## src/rtl/lif_neuron_array.sv

```systemverilog
// N_CH leaky integrate-and-fire neurons, time-multiplexed: one channel evaluated per cycle per tick scan.
// Tick-to-vec_valid latency N_CH+1 cycles; in_ready is low for the whole scan, so inputs stall (never dropped).
module lif_neuron_array #(
    parameter int N_CH       = 4,
    parameter int W          = 8,
    parameter int R_W        = 4,
    parameter int THRESH_RST = 100,
    parameter int CH_W       = $clog2(N_CH)
) (
    input  logic            clk,
    input  logic            rst,
    input  logic            cfg_we,
    input  logic [W-1:0]    cfg_thresh,
    input  logic [2:0]      cfg_leak,
    input  logic [R_W-1:0]  cfg_refrac,
    input  logic            in_valid,
    output logic            in_ready,
    input  logic [CH_W-1:0] in_ch,
    input  logic [W-1:0]    in_current,
    input  logic            tick,
    output logic            busy,
    output logic            spike_pulse,
    output logic [CH_W-1:0] spike_ch,
    output logic            vec_valid,
    output logic [N_CH-1:0] spike_vec,
    output logic            tick_overrun,
    input  logic [CH_W-1:0] dbg_ch,
    output logic [W-1:0]    dbg_mem
);

    typedef enum logic {IDLE = 1'b0, SCAN = 1'b1} state_t;

    localparam logic [CH_W-1:0] K_LAST = CH_W'(N_CH - 1);

    state_t          state, state_nxt;
    logic [CH_W-1:0] k;
    logic [W-1:0]    mem    [N_CH];
    logic [R_W-1:0]  refrac [N_CH];
    logic [W-1:0]    thresh_q;
    logic [2:0]      leak_q;
    logic [R_W-1:0]  refrac_q;
    logic [N_CH-1:0] shadow;

    logic            scan_start, scan_last;
    logic            accept, in_ch_ok;
    logic [W:0]      sum;
    logic [W-1:0]    sat;
    logic [W-1:0]    cur_mem, leaked;
    logic [R_W-1:0]  cur_ref;
    logic            in_refrac, fire;
    logic [N_CH-1:0] fire_vec;

    always_ff @(posedge clk) begin
        if (rst) state <= IDLE;
        else     state <= state_nxt;
    end

    always_comb begin
        state_nxt  = state;
        in_ready   = 1'b0;
        busy       = 1'b0;
        scan_start = 1'b0;
        scan_last  = 1'b0;
        case (state)
            IDLE: begin
                in_ready = 1'b1;
                if (tick) begin
                    state_nxt  = SCAN;
                    scan_start = 1'b1;
                end
            end
            SCAN: begin
                busy = 1'b1;
                if (k == K_LAST) begin
                    state_nxt = IDLE;
                    scan_last = 1'b1;
                end
            end
            default: state_nxt = IDLE;
        endcase
    end

    // Integration saturates at all-ones; computed one bit wider to catch the carry.
    always_comb begin
        in_ch_ok = int'(in_ch) < N_CH;
        accept   = in_valid && in_ready && in_ch_ok;
        sum      = {1'b0, mem[in_ch]} + {1'b0, in_current};
        sat      = sum[W] ? '1 : sum[W-1:0];
    end

    always_comb begin
        cur_mem     = mem[k];
        cur_ref     = refrac[k];
        leaked      = (leak_q == 3'd0) ? cur_mem : cur_mem - (cur_mem >> leak_q);
        in_refrac   = cur_ref != '0;
        fire        = !in_refrac && (leaked >= thresh_q);
        fire_vec    = '0;
        fire_vec[k] = fire;
    end

    always_comb begin
        dbg_mem = '0;
        if (int'(dbg_ch) < N_CH) dbg_mem = mem[dbg_ch];
    end

    always_ff @(posedge clk) begin
        if (rst) begin
            for (int i = 0; i < N_CH; i++) begin
                mem[i]    <= '0;
                refrac[i] <= '0;
            end
            k            <= '0;
            thresh_q     <= W'(THRESH_RST);
            leak_q       <= 3'd1;
            refrac_q     <= '0;
            shadow       <= '0;
            spike_pulse  <= 1'b0;
            spike_ch     <= '0;
            vec_valid    <= 1'b0;
            spike_vec    <= '0;
            tick_overrun <= 1'b0;
        end else begin
            spike_pulse <= 1'b0;
            vec_valid   <= 1'b0;

            if (cfg_we) begin
                thresh_q <= cfg_thresh;
                leak_q   <= cfg_leak;
                refrac_q <= cfg_refrac;
            end

            if (busy && tick) tick_overrun <= 1'b1;

            // Refractory channels swallow their input current.
            if (accept && (refrac[in_ch] == '0)) mem[in_ch] <= sat;

            if (scan_start) begin
                k      <= '0;
                shadow <= '0;
            end

            if (busy) begin
                if (in_refrac) begin
                    refrac[k] <= cur_ref - R_W'(1);
                    mem[k]    <= '0;
                end else if (fire) begin
                    mem[k]      <= '0;
                    refrac[k]   <= refrac_q;
                    spike_pulse <= 1'b1;
                    spike_ch    <= k;
                end else begin
                    mem[k] <= leaked;
                end
                shadow <= shadow | fire_vec;
                k      <= k + CH_W'(1);
                if (scan_last) begin
                    vec_valid <= 1'b1;
                    spike_vec <= shadow | fire_vec;
                end
            end
        end
    end

endmodule

```

## config.mk

```make
export PLATFORM = asap7
export DESIGN_NAME = lif_neuron_array
export DESIGN_NICKNAME = d
export VERILOG_FILES = /design/src/rtl/lif_neuron_array.sv
export SDC_FILE = /design/constraint.sdc
export NUM_CORES = 1
export LEC_CHECK = 0
export ABC_AREA = 1
export ABC_CLOCK_PERIOD_IN_PS = 1000
export BUFFER_PORTS_ARGS = -buffer_cell BUFx4_ASAP7_75t_R
export CAP_MARGIN = 0
export CORE_ASPECT_RATIO = 0.5
export CORE_MARGIN = 1
export CORE_UTILIZATION = 65
export CORNER = BC
export DETAILED_ROUTE_END_ITERATION = 6
export GPL_ROUTABILITY_DRIVEN = 1
export GPL_TIMING_DRIVEN = 0
export PLACE_DENSITY = 0.86
export SLEW_MARGIN = 5
export SYNTH_ARGS = -nofsm -noshare
export SYNTH_HDL_FRONTEND = slang
export SYNTH_SLANG_ARGS = --single-unit
export TNS_END_PERCENT = 50
```

## constraint.sdc

```tcl
# times in ps, capacitances in fF
create_clock -name clk -period 1000 [get_ports clk]
set_input_delay 50 -clock clk [delete_from_list [all_inputs] [get_ports clk]]
set_output_delay 50 -clock clk [all_outputs]
set_load 0.5 [all_outputs]
```

## Yosys cells after proc, flatten, opt, wreduce, memory -nomap -nowiden

Memories as Yosys holds them, arrays and structs flattened. A register that Yosys moved wholly into a read port is not among the register bits.
Cells that the tools add are included.

| word-level totals | value |
|---|---|
| bits in registers | 31 |
| bits in latches | 0 |
| RAM bits | 48 |
| memory bits (read-only) | 0 |
| input bits | 32 |
| output and inout bits | 19 |
| word-level logic and storage cells | 98 |
| memories kept | 2 |

Memory list:

| memory | depth | width | rd ports | clocked after memory_dff | wr ports | line | source |
|---|---|---|---|---|---|---|---|
| mem | 4 | 8 | 3 | 1 | 4 | 37 | `logic [W-1:0] mem [N_CH];` |
| refrac | 4 | 4 | 2 | 1 | 4 | 38 | `logic [R_W-1:0] refrac [N_CH];` |

| operators by class | value |
|---|---|
| add/sub/neg operators | 4 |
| multipliers | 0 |
| div/mod/pow operators | 0 |
| magnitude comparators | 3 |
| equal/unequal tests | 1 |
| shift-type cells | 1 |
| muxes and demuxes | 52 |
| bitwise operators | 8 |
| reduce and logical (&&, ||, !) cells | 16 |

Operators with widths:

| kind | count |
|---|---|
| $mux W8 | 6 |
| $mux W1 | 31 |
| $mux W2 | 9 |
| $mux W4 | 4 |
| $reduce_or A8 Y1 | 2 |
| $add A8 B8 Y9 | 1 |
| $ge A8 B8 Y1 | 1 |
| $shr A8 B3 Y8 | 1 |
| $sub A8 B8 Y8 | 1 |
| $logic_and A1 B1 Y1 | 5 |
| $and A4 B4 Y4 | 1 |
| $logic_not A4 Y1 | 1 |
| $or A4 B4 Y4 | 1 |
| $reduce_bool A4 Y1 | 1 |
| $reduce_or A4 Y1 | 1 |
| $sub A4 B1 Y4 const B | 1 |
| $logic_not A3 Y1 | 1 |
| $lt A2 B3 Y1 const B | 1 |
| $not A1 Y1 | 3 |
| $or A1 B1 Y1 | 3 |
| $reduce_and A3 Y1 | 1 |
| $add A2 B1 Y2 const B | 1 |
| $demux W1 S2 | 1 |
| $eq A2 B2 Y1 const B | 1 |
| other kinds (6) | 6 |

## Longest topological paths before layout

Gate-level depths: netlist (run 1).

| depth | value |
|---|---|
| depth in word-level cells | 14 |
| gate-level depth with buffers | 26 |
| depth with buffers taken out | 23 |

## Worst setup path after synthesis (run 1)

Ideal clock, no wire load.

| timing path | value |
|---|---|
| path type | register -> register |
| start point | register with a tool-made name |
| end point | memory refrac[3][0] |
| setup time | 11.1 ps |
| data arrival time | 421.8 ps |
| data required time | 988.9 ps |
| slack | 567.1 ps |
| stages on the path, launching flop included | 25 |
| path buffers | 3 |
| period minus slack after synthesis | 432.9 ps |
| cells stage by stage | DFFHQNx1 > BUFx6f > BUFx4f > NOR2x1 > OAI21x1 > NAND2x2 > NAND2x1 > OAI21x1 > NOR2x1 > AOI21x1 > FAx1 > AO21x1 > AO21x1 > OR2x2 > AOI21x1 > INVx1 > OAI21x1 > NOR2x1 > OAI21x1 > AOI21x1 > BUFx6f > NAND3x1 > AOI21x1 > INVx1 > AOI21x1 |

RTL lines:

| what | line |
|---|---|
| to (decl) | 38 |

==> results_tabular.tex, run 1 <==
\begin{tabular}{lr}
\hline
Metric & Value \\
\hline
\multicolumn{2}{l}{\textbf{Run status}} \\
Result of the run & finished, final reports clean \\
\multicolumn{2}{l}{\textbf{Synthesis}} \\
Yosys top cell by area & DFFHQNx1\_ASAP7\_75t\_R \\
Synth warn & 1 \\
Post-synth top flop & DFFHQNx1\_ASAP7\_75t\_R \\
Synthesized net count & 971 \\
Average instance area after synthesis & 0.1119 µm² \\
Post-synthesis instance area & 104.4 µm² \\
Most instantiated library cell after synthesis & INVx1\_ASAP7\_75t\_R \\
Cells after synthesis & 933 \\
Synth async-reset ratio & 0 \\
Fraction of post-synthesis cell area in the top cell type by area & 0.2263 \\
Number of distinct standard cells referenced by the synthesized netlist & 44 \\
Sequential-to-total area share from yosys stat & 0.2263 \\
Most used standard cells in the synthesized netlist & 144 x INVx1\_ASAP7\_75t\_R, 134 x NAND2x1\_ASAP7\_75t\_R, 111 x AOI21x1\_ASAP7\_75t\_R, 107 x OAI21x1\_ASAP7\_75t\_R, 85 x NOR2x1\_ASAP7\_75t\_R \\
Largest cells by area after synthesis & DFFHQNx1\_ASAP7\_75t\_R 23\%, AOI21x1\_ASAP7\_75t\_R 12\%, OAI21x1\_ASAP7\_75t\_R 12\% \\
Synth Register Bits & 81 \\
\multicolumn{2}{l}{\textbf{Global route}} \\
Number of global-route vias before repair & 7423 \\
Largest net degree at the start of global routing & 15 \\
Total global routing overflow & 0 \\
First-pass GRT wire length & 3.623 mm \\
Global routing usage summed across all routing layers & 0.1301 \\
\multicolumn{2}{l}{\textbf{Floorplan}} \\
Initial Util & 0.6758 \\
Chip Height & 10.96 µm \\
Die ar. & 218.3 µm² \\
Die Width & 19.92 µm \\
Core area & 154.4 µm² \\
I/O pin cnt & 51 \\
Site row count & 32 \\
\multicolumn{2}{l}{\textbf{Timing}} \\
Period Utilization, post-route & 0.4923 \\
Worst Tran Pin Value & 90.74 ps \\
Setup repair after global routing missed its margin & false \\
Accumulated negative setup slack & 0 ps \\
Worst clock skew on the final layout & 4.431 ps \\
Max-slew violation count & 0 \\
Worst slew margin relative to its limit & 0.7164 \\
Min cycle time layout & 492.3 ps \\
Count of final setup violators & 0 \\
Final Hold Viols & 0 \\
FMAX & 2031 MHz \\
\multicolumn{2}{l}{\textbf{Setup path}} \\
Top delay family on crit path & compound AO/OA/AOI/OAI gates \\
Maximum fanout encountered on the critical timing path & 10 \\
Number of buffers and inverters on the critical path & 6 \\
Worst reg2reg path depth & 25 \\
Required time reported for the critical path endpoint & 1049 ps \\
Crit path launch type & flip-flop \\
Crit path capture & refrac[0][3] \\
Crit-path max cell delay & 58 ps \\
Cell depth of the worst setup path & 25 \\
End of the worst register-to-register path & refrac[0][3] \\
Class of the most critical setup path & reg -> reg \\
Cell type of the slowest stage on the worst timing path & FAx1\_ASAP7\_75t\_R \\
Cell mode on critical path & OAI21x1\_ASAP7\_75t\_R \\
Arrival @ worst endpoint & 541 ps \\
Register-to-register setup slack & 508 ps \\
Capturing element type of the critical path & flip-flop \\
\multicolumn{2}{l}{\textbf{Routing}} \\
Drt first-iter violations & 151 \\
Residual antenna-violating net count after detailed routing & 0 \\
Detailed-routed wire length on M4 & 274 µm \\
DRC violation count after routing & 0 \\
Via count & 8015 \\
DRT Pass-1 Iters & 3 \\
Via-per-instance ratio & 7.568 \\
WL/cell & 2.142 µm \\
M3 Wirelength & 1.077 mm \\
Post-route M2 wirelength & 858 µm \\
DRT Wirelength & 2.268 mm \\
\multicolumn{2}{l}{\textbf{CTS}} \\
Number of buffers created by CTS & 9 \\
CTS-repair resized insts & 0 \\
Post-CTS Setup Bufs & 0 \\
Number of buffers inserted for hold repair after clock tree synthesis & 0 \\
Clock insertion delay at the later pin of the skew report & 50 ps \\
Clock Tree Root & BUFx4\_ASAP7\_75t\_R \\
CTS Sinks & 81 \\
CTS clock-pin slew for the worst setup and hold paths & 22 ps \\
Clock tree from TritonCTS & done \\
Number of levels in the clock H-tree & 3 \\
Maximum clock insertion buffer count & 2 \\
\multicolumn{2}{l}{\textbf{Hold path}} \\
Worst Hold Class & in -> reg \\
\multicolumn{2}{l}{\textbf{Run}} \\
Number of violations of the max-capacitance limit & 0 \\
\multicolumn{2}{l}{\textbf{Cells and area}} \\
Fraction of layout cells with a size suffix above 1 & 0.2030 \\
Final Cell Area & 112.5 µm² \\
Final net count & 1028 \\
Total inserted antenna cells & 0 \\
Post-synthesis to final-layout area growth & 7.809\% \\
\multicolumn{2}{l}{\textbf{Place}} \\
Buffers added on ports & 46 \\
Global placer's final weighted congestion & 0.6007 \\
Estimated wirelength of the detail-placed design & 1.884 mm \\
Post-detailed-placement cell area & 110.9 µm² \\
\multicolumn{2}{l}{\textbf{Pwr}} \\
Max VDD drop & 1.122 mV \\
Power per Cell Area & 3496 nW/µm² \\
Total chip power & 393.4 µW \\
Leakage power summed over all cells & 0.07255 µW \\
\hline
\end{tabular}
## placed cells by master (no fill, tap or decap), types with 9 or more instances in the layout
| cell type | Yosys | final |
|---|---|---|
| INVx1_ASAP7_75t_R | 144 | 144 |
| AND3x1_ASAP7_75t_R | 11 | 11 |
| INVx2_ASAP7_75t_R | 9 | 9 |
| BUFx4_ASAP7_75t_R | 1 | 56 |
| NOR2x1_ASAP7_75t_R | 85 | 85 |
| XOR2x2_ASAP7_75t_R | 10 | 10 |
| DFFHQNx1_ASAP7_75t_R | 81 | 81 |
| AO21x1_ASAP7_75t_R | 82 | 82 |
| AND2x2_ASAP7_75t_R | 20 | 20 |
| OAI21x1_ASAP7_75t_R | 107 | 107 |
| OA21x2_ASAP7_75t_R | 25 | 25 |
| NAND2x1_ASAP7_75t_R | 134 | 134 |
| AOI21x1_ASAP7_75t_R | 111 | 111 |
| BUFx2_ASAP7_75t_R | 20 | 21 |
## metal layers
metal | GRT usage | vias to the layer above
M4 | 0.03651 | 70
M3 | 0.2532 | 550
M1 | - | 3119
M2 | 0.3180 | 4274
M5 | 0.02453 | 2
M6 | 0 | 0
M7 | 0 | -
## registers in the layout, indices dropped and copies added (netlist names), named ones only
| signal | flops |
|---|---|
| spike_vec | 4 |
| spike_ch | 2 |
| refrac | 16 |
| spike_pulse | 1 |
| vec_valid | 1 |
| state | 1 |
| refrac_q | 4 |
| leak_q | 3 |
| k | 2 |
| tick_overrun | 1 |
| mem | 32 |
| shadow | 4 |
| thresh_q | 8 |
## worst min-delay path by stage
stage	to	startpoint	cells after the start	slack [ps]
floorplan	refrac[0][1]	refrac[0][1]	1	36
global placement	refrac[0][1]	refrac[0][1]	1	37
detailed placement	refrac[0][1]	refrac[0][1]	1	38
CTS	tick_overrun	tick	2	17
global route	tick_overrun	tick	2	16
finish	tick_overrun	tick	2	17
## final cells by class
type / instances / area (µm²)
Tap cell: 64 / 1.866
Buffer: 40 / 4.359
Clock inverter: 5 / 0.4811
Sequential cell: 81 / 23.62
Multi-Input combinational cell: 657 / 69.33
Inverter: 155 / 7.057
Timing Repair Buffer: 46 / 4.695
Clock buffer: 11 / 1.108
Fill cell: 867 / 41.92
## cells by family (layout without fill, tap and decap cells)
kind of cell | Yosys count | after routing | share of synthesized area
XOR/XNOR | 13 | 13 | 0.02012
adder cells (fa/ha/maj) | 8 | 8 | 0.01425
buffers and inverters | 195 | 257 | 0.1094
flip-flops | 81 | 81 | 0.2263
AO/OA/AOI/OAI | 346 | 346 | 0.3627
AND/OR/NAND/NOR | 290 | 290 | 0.2673
## per-stage QoR
step                hold slack, ps  utilization  cells  worst slack (ps)
finish                       17.35       0.7286   1059             507.7
global route                 15.92       0.7286   1059             489.3
CTS                          17.12       0.7286   1059             513.0
detailed placement           37.65       0.7183   1043             509.3
global placement             37.15       0.7183   1043             515.2
floorplan                    35.73            -    933             567.1
## power by group
part	switching (µW)	total, µW	internal, µW
Sequential	10.4	148	137
Clock	48.2	77.2	29.0
Combinational	104	168	64.2
Total	163	393	231
(Power assumes the default switching activity.)
==> run 2: changes to the inputs <==
--- a/config.mk
+++ b/config.mk
@@ -5,18 +5,18 @@
 export SDC_FILE = /design/constraint.sdc
 export NUM_CORES = 1
 export LEC_CHECK = 0
-export ABC_AREA = 1
-export ABC_CLOCK_PERIOD_IN_PS = 1000
+export ABC_AREA = 0
+export ABC_CLOCK_PERIOD_IN_PS = 490
 export BUFFER_PORTS_ARGS = -buffer_cell BUFx4_ASAP7_75t_R
 export CAP_MARGIN = 0
 export CORE_ASPECT_RATIO = 0.5
 export CORE_MARGIN = 1
-export CORE_UTILIZATION = 65
+export CORE_UTILIZATION = 61
 export CORNER = BC
 export DETAILED_ROUTE_END_ITERATION = 6
 export GPL_ROUTABILITY_DRIVEN = 1
 export GPL_TIMING_DRIVEN = 0
-export PLACE_DENSITY = 0.86
+export PLACE_DENSITY = 0.82
 export SLEW_MARGIN = 5
 export SYNTH_ARGS = -nofsm -noshare
 export SYNTH_HDL_FRONTEND = slang
==> constraint.sdc (replaced) <==
# times in ps, capacitances in fF
create_clock -name clk -period 490 [get_ports clk]
set_input_delay 24.5 -clock clk [delete_from_list [all_inputs] [get_ports clk]]
set_output_delay 24.5 -clock clk [all_outputs]
set_load 0.5 [all_outputs]
==> results_tabular.tex, run 2 <==
\begin{tabular}{lr}
\hline
Metric & Value \\
\hline
\multicolumn{2}{l}{\textbf{Run status}} \\
Failing checks & setup timing \\
Result of the run & complete, but fails checks \\
\multicolumn{2}{l}{\textbf{Timing}} \\
Period Utilization, post-route & 1.031 (+0.5388) \\
Worst Hold Margin & 3.966 ps (-13.39 ps) \\
Setup repair after global routing missed its margin & true \\
Min cycle time layout & 505.2 ps (+12.90 ps) \\
FMAX & 1979 MHz (-2.6\%) \\
Worst clock skew on the final layout & 5.487 ps (+1.056 ps) \\
Count of final setup violators & 45 (+45) \\
Final worst slack & -15.23 ps (-522.9 ps) \\
Worst slew margin relative to its limit & 0.7924 (+0.07601) \\
Max-slew violation count & 0 (unchanged) \\
Worst Tran Pin Value & 66.42 ps (-24.32 ps) \\
Final Hold Viols & 0 (unchanged) \\
\multicolumn{2}{l}{\textbf{Cells and area}} \\
Post-synthesis to final-layout area growth & 14.92\% \\
Flip-flop count of the largest register after layout & 32 (unchanged) \\
Leading registers by flop count & mem (32), refrac (16), thresh\_q (8) \\
Commonest non-fill, non-tap cell in the layout & INVx1\_ASAP7\_75t\_R \\
Fraction of layout cells with a size suffix above 1 & 0.3972 (+0.1941) \\
Final net count & 879 (-14\%) \\
Filler cells & 746 (-14\%) \\
Final design utilization & 0.7168 (-0.01180) \\
Total inserted antenna cells & 0 (unchanged) \\
Register with the most flip-flops & mem \\
Commonest cells after routing, fill and taps aside & 84 x INVx1\_ASAP7\_75t\_R, 82 x NAND2x1\_ASAP7\_75t\_R, 80 x DFFHQNx1\_ASAP7\_75t\_R, 63 x AO21x1\_ASAP7\_75t\_R, 60 x OA211x2\_ASAP7\_75t\_R \\
\multicolumn{2}{l}{\textbf{Setup path}} \\
Arrival @ worst endpoint & 542 ps (about the same) \\
Required time reported for the critical path endpoint & 527 ps (-522 ps) \\
Maximum fanout encountered on the critical timing path & 5 (-5) \\
Cell type of the slowest stage on the worst timing path & DFFHQNx2\_ASAP7\_75t\_R \\
Critical path cell sequence & BUFx6f > BUFx12f > NAND2x1 > OA211x2 > OA21x2 > OR4x1 > OR3x2 > AND2x4 > FAx1 > INVx1 > AO31x2 > AO21x2 > AO21x1 > AND5x1 > OR5x1 > NAND2x1 > AO221x2 > AO21x2 > AOI21x1 > BUFx6f > OA31x2 > OAI21x1 \\
Capturing element type of the critical path & flip-flop \\
Crit path launch type & flip-flop \\
Number of buffers and inverters on the critical path & 4 (-2) \\
Top delay family on crit path & compound AO/OA/AOI/OAI gates \\
Crit-path max cell delay & 52 ps (-7 ps) \\
Class of the most critical setup path & reg -> reg \\
\multicolumn{2}{l}{\textbf{CTS}} \\
Clock insertion delay at the later pin of the skew report & 51 ps (about the same) \\
Maximum clock insertion buffer count & 2 (unchanged) \\
Clock Tree Root & BUFx4\_ASAP7\_75t\_R \\
Number of buffers created by CTS & 9 (unchanged) \\
Number of levels in the clock H-tree & 3 (unchanged) \\
Clock tree from TritonCTS & done \\
CTS Sinks & 81 (unchanged) \\
CTS clock-pin slew for the worst setup and hold paths & 23 ps (about the same) \\
\multicolumn{2}{l}{\textbf{Synthesis}} \\
Synth async-reset ratio & 0 (unchanged) \\
Largest cells by area after synthesis & DFFHQNx1\_ASAP7\_75t\_R 27\%, NAND2x1\_ASAP7\_75t\_R 8.2\%, OA211x2\_ASAP7\_75t\_R 7.9\% \\
Sequential-to-total area share from yosys stat & 0.2668 (+0.04052) \\
Synth Register Bits & 81 (unchanged) \\
Average instance area after synthesis & 0.1182 µm² (+5.6\%) \\
Most used standard cells in the synthesized netlist & 84 x INVx1\_ASAP7\_75t\_R, 83 x NAND2x1\_ASAP7\_75t\_R, 81 x DFFHQNx1\_ASAP7\_75t\_R, 67 x AO21x1\_ASAP7\_75t\_R, 60 x OA211x2\_ASAP7\_75t\_R \\
Yosys top cell by area & DFFHQNx1\_ASAP7\_75t\_R \\
Fraction of post-synthesis cell area in the top cell type by area & 0.2668 (+0.04052) \\
Cells after synthesis & 749 (-20\%) \\
Synthesized net count & 787 (-19\%) \\
Synth warn & 1 (unchanged) \\
Post-synthesis instance area & 88.52 µm² (-15\%) \\
Number of distinct standard cells referenced by the synthesized netlist & 48 (+9.1\%) \\
Most instantiated library cell after synthesis & INVx1\_ASAP7\_75t\_R \\
Post-synth top flop & DFFHQNx1\_ASAP7\_75t\_R \\
\multicolumn{2}{l}{\textbf{Routing}} \\
Drt first-iter violations & 191 (+26\%) \\
M3 Wirelength & 924 µm (-14\%) \\
Detailed-routed wire length on M4 & 318 µm (+16\%) \\
Post-route M2 wirelength & 788 µm (-8.2\%) \\
DRT Wirelength & 2.067 mm (-8.9\%) \\
DRC violation count after routing & 0 (unchanged) \\
Via-per-instance ratio & 8.072 (+6.6\%) \\
DRT Pass-1 Iters & 4 (+1) \\
WL/cell & 2.276 µm (+6.3\%) \\
Residual antenna-violating net count after detailed routing & 0 (unchanged) \\
Via count & 7329 (-8.6\%) \\
\multicolumn{2}{l}{\textbf{Place}} \\
Estimated wirelength of the detail-placed design & 1.611 mm (-14\%) \\
Worst slack at placement & -37.78 ps (-547.1 ps) \\
Buffers added on ports & 48 (+4.3\%) \\
Global placer's final weighted congestion & 0.6047 (+0.67\%) \\
\multicolumn{2}{l}{\textbf{Global route}} \\
Global routing usage summed across all routing layers & 0.1259 (-0.004208) \\
Total global routing overflow & 0 (unchanged) \\
First-pass GRT wire length & 3.230 mm (-11\%) \\
Largest net degree at the start of global routing & 16 (+1) \\
Number of global-route vias before repair & 6540 (-12\%) \\
\multicolumn{2}{l}{\textbf{Pwr}} \\
Power per Cell Area & 10210 nW/µm² (+190\%) \\
Leakage power summed over all cells & 0.07137 µW (-1.6\%) \\
Max VDD drop & 3.170 mV (+180\%) \\
\multicolumn{2}{l}{\textbf{Floorplan}} \\
Core area & 141.9 µm² (-8.1\%) \\
Die ar. & 200.2 µm² (-8.3\%) \\
Die Width & 19.04 µm (-4.4\%) \\
I/O pin cnt & 51 (unchanged) \\
Initial Util & 0.6237 (-0.05211) \\
Site row count & 31 (-3.1\%) \\
Chip Height & 10.52 µm (-4.0\%) \\
\multicolumn{2}{l}{\textbf{Run}} \\
Number of violations of the max-capacitance limit & 0 (unchanged) \\
\multicolumn{2}{l}{\textbf{Hold path}} \\
Worst Hold Class & in -> reg \\
\hline
\end{tabular}
==> run 2: worst paths after layout <==
path	slack, ps	start	depth (start not counted)	to
max reg2reg	-15	flip-flop	22	mem[0][0]
min reg2reg	43	shadow[2]	1	shadow[2]
min	4	tick	3	tick_overrun
max	-15	flip-flop	22	mem[0][0]
==> run 2: routing by layer <==
layer  vias to the layer above  GRT usage  part of all wire
M7                           -          0                 0
M6                           0          0                 0
M5                           2    0.01991             0.017
M4                          43    0.03460              0.15
M3                         576     0.2336              0.45
M2                        3909     0.3232              0.38
M1                        2799          -                 -
==> run 2: report_power, final <==
part | leakage [µW] | switching (µW) | total, µW | internal (µW)
clock | 0.00200 | 102 | 210 | 108
combinational | 0.0563 | 250 | 496 | 246
sequential | 0.0130 | 29.4 | 332 | 303
total | 0.0714 | 382 | 1040 | 657
==> run 2: layout make-up <==
class,count,area [µm²],share of cell area
well taps,62,1.808,0.01777
multi-input cells,535,57.42,0.5644
plain buffers,46,4.287,0.04214
clock inverters,4,0.8602,0.008456
inverters,84,3.674,0.03612
flip-flops and latches,81,23.63,0.2323
clock buffers,12,1.866,0.01835
repair buffers,84,8.179,0.08041
==> run 2: repair_timing <==
item / CTS / global route
gates cloned: 3 / 0
setup endpoints to repair: 50 / 51
hold buffers: 11 / 0
endpoints found under the hold margin: 11 / 0
setup buffers: 18 / 4
pin swaps: 31 / 21
gates resized for setup: 17 / 8
==> run 2: kinds of logic (layout without fill, tap and decap cells) <==
logic type / count (synthesis) / after routing / share of synthesized area
adder cells (fa/ha/maj): 11 / 11 / 0.02125
flip-flops: 81 / 81 / 0.2668
buffers and inverters: 133 / 230 / 0.08944
AO/OA/AOI/OAI: 270 / 270 / 0.3520
AND/OR/NAND/NOR: 243 / 243 / 0.2504
XOR/XNOR: 11 / 11 / 0.02010
==> run 2: tightest hold or removal path, stage by stage <==
cell and delay [ps]:
BUFx4_ASAP7_75t_R 17, AO21x1_ASAP7_75t_R 14, AND2x2_ASAP7_75t_R 13
==> run 2: stage by stage <==
step	std cells	area (µm²)	setup TNS (ps)	total power, µW
detailed placement	859	95.22	-1564	791.9
CTS	906	101.3	-200.6	1024
global placement	859	95.22	-1413	787.2
floorplan	749	88.52	0	724.5
global route	908	101.7	-799.5	1064
finish	908	101.7	-464.9	1039
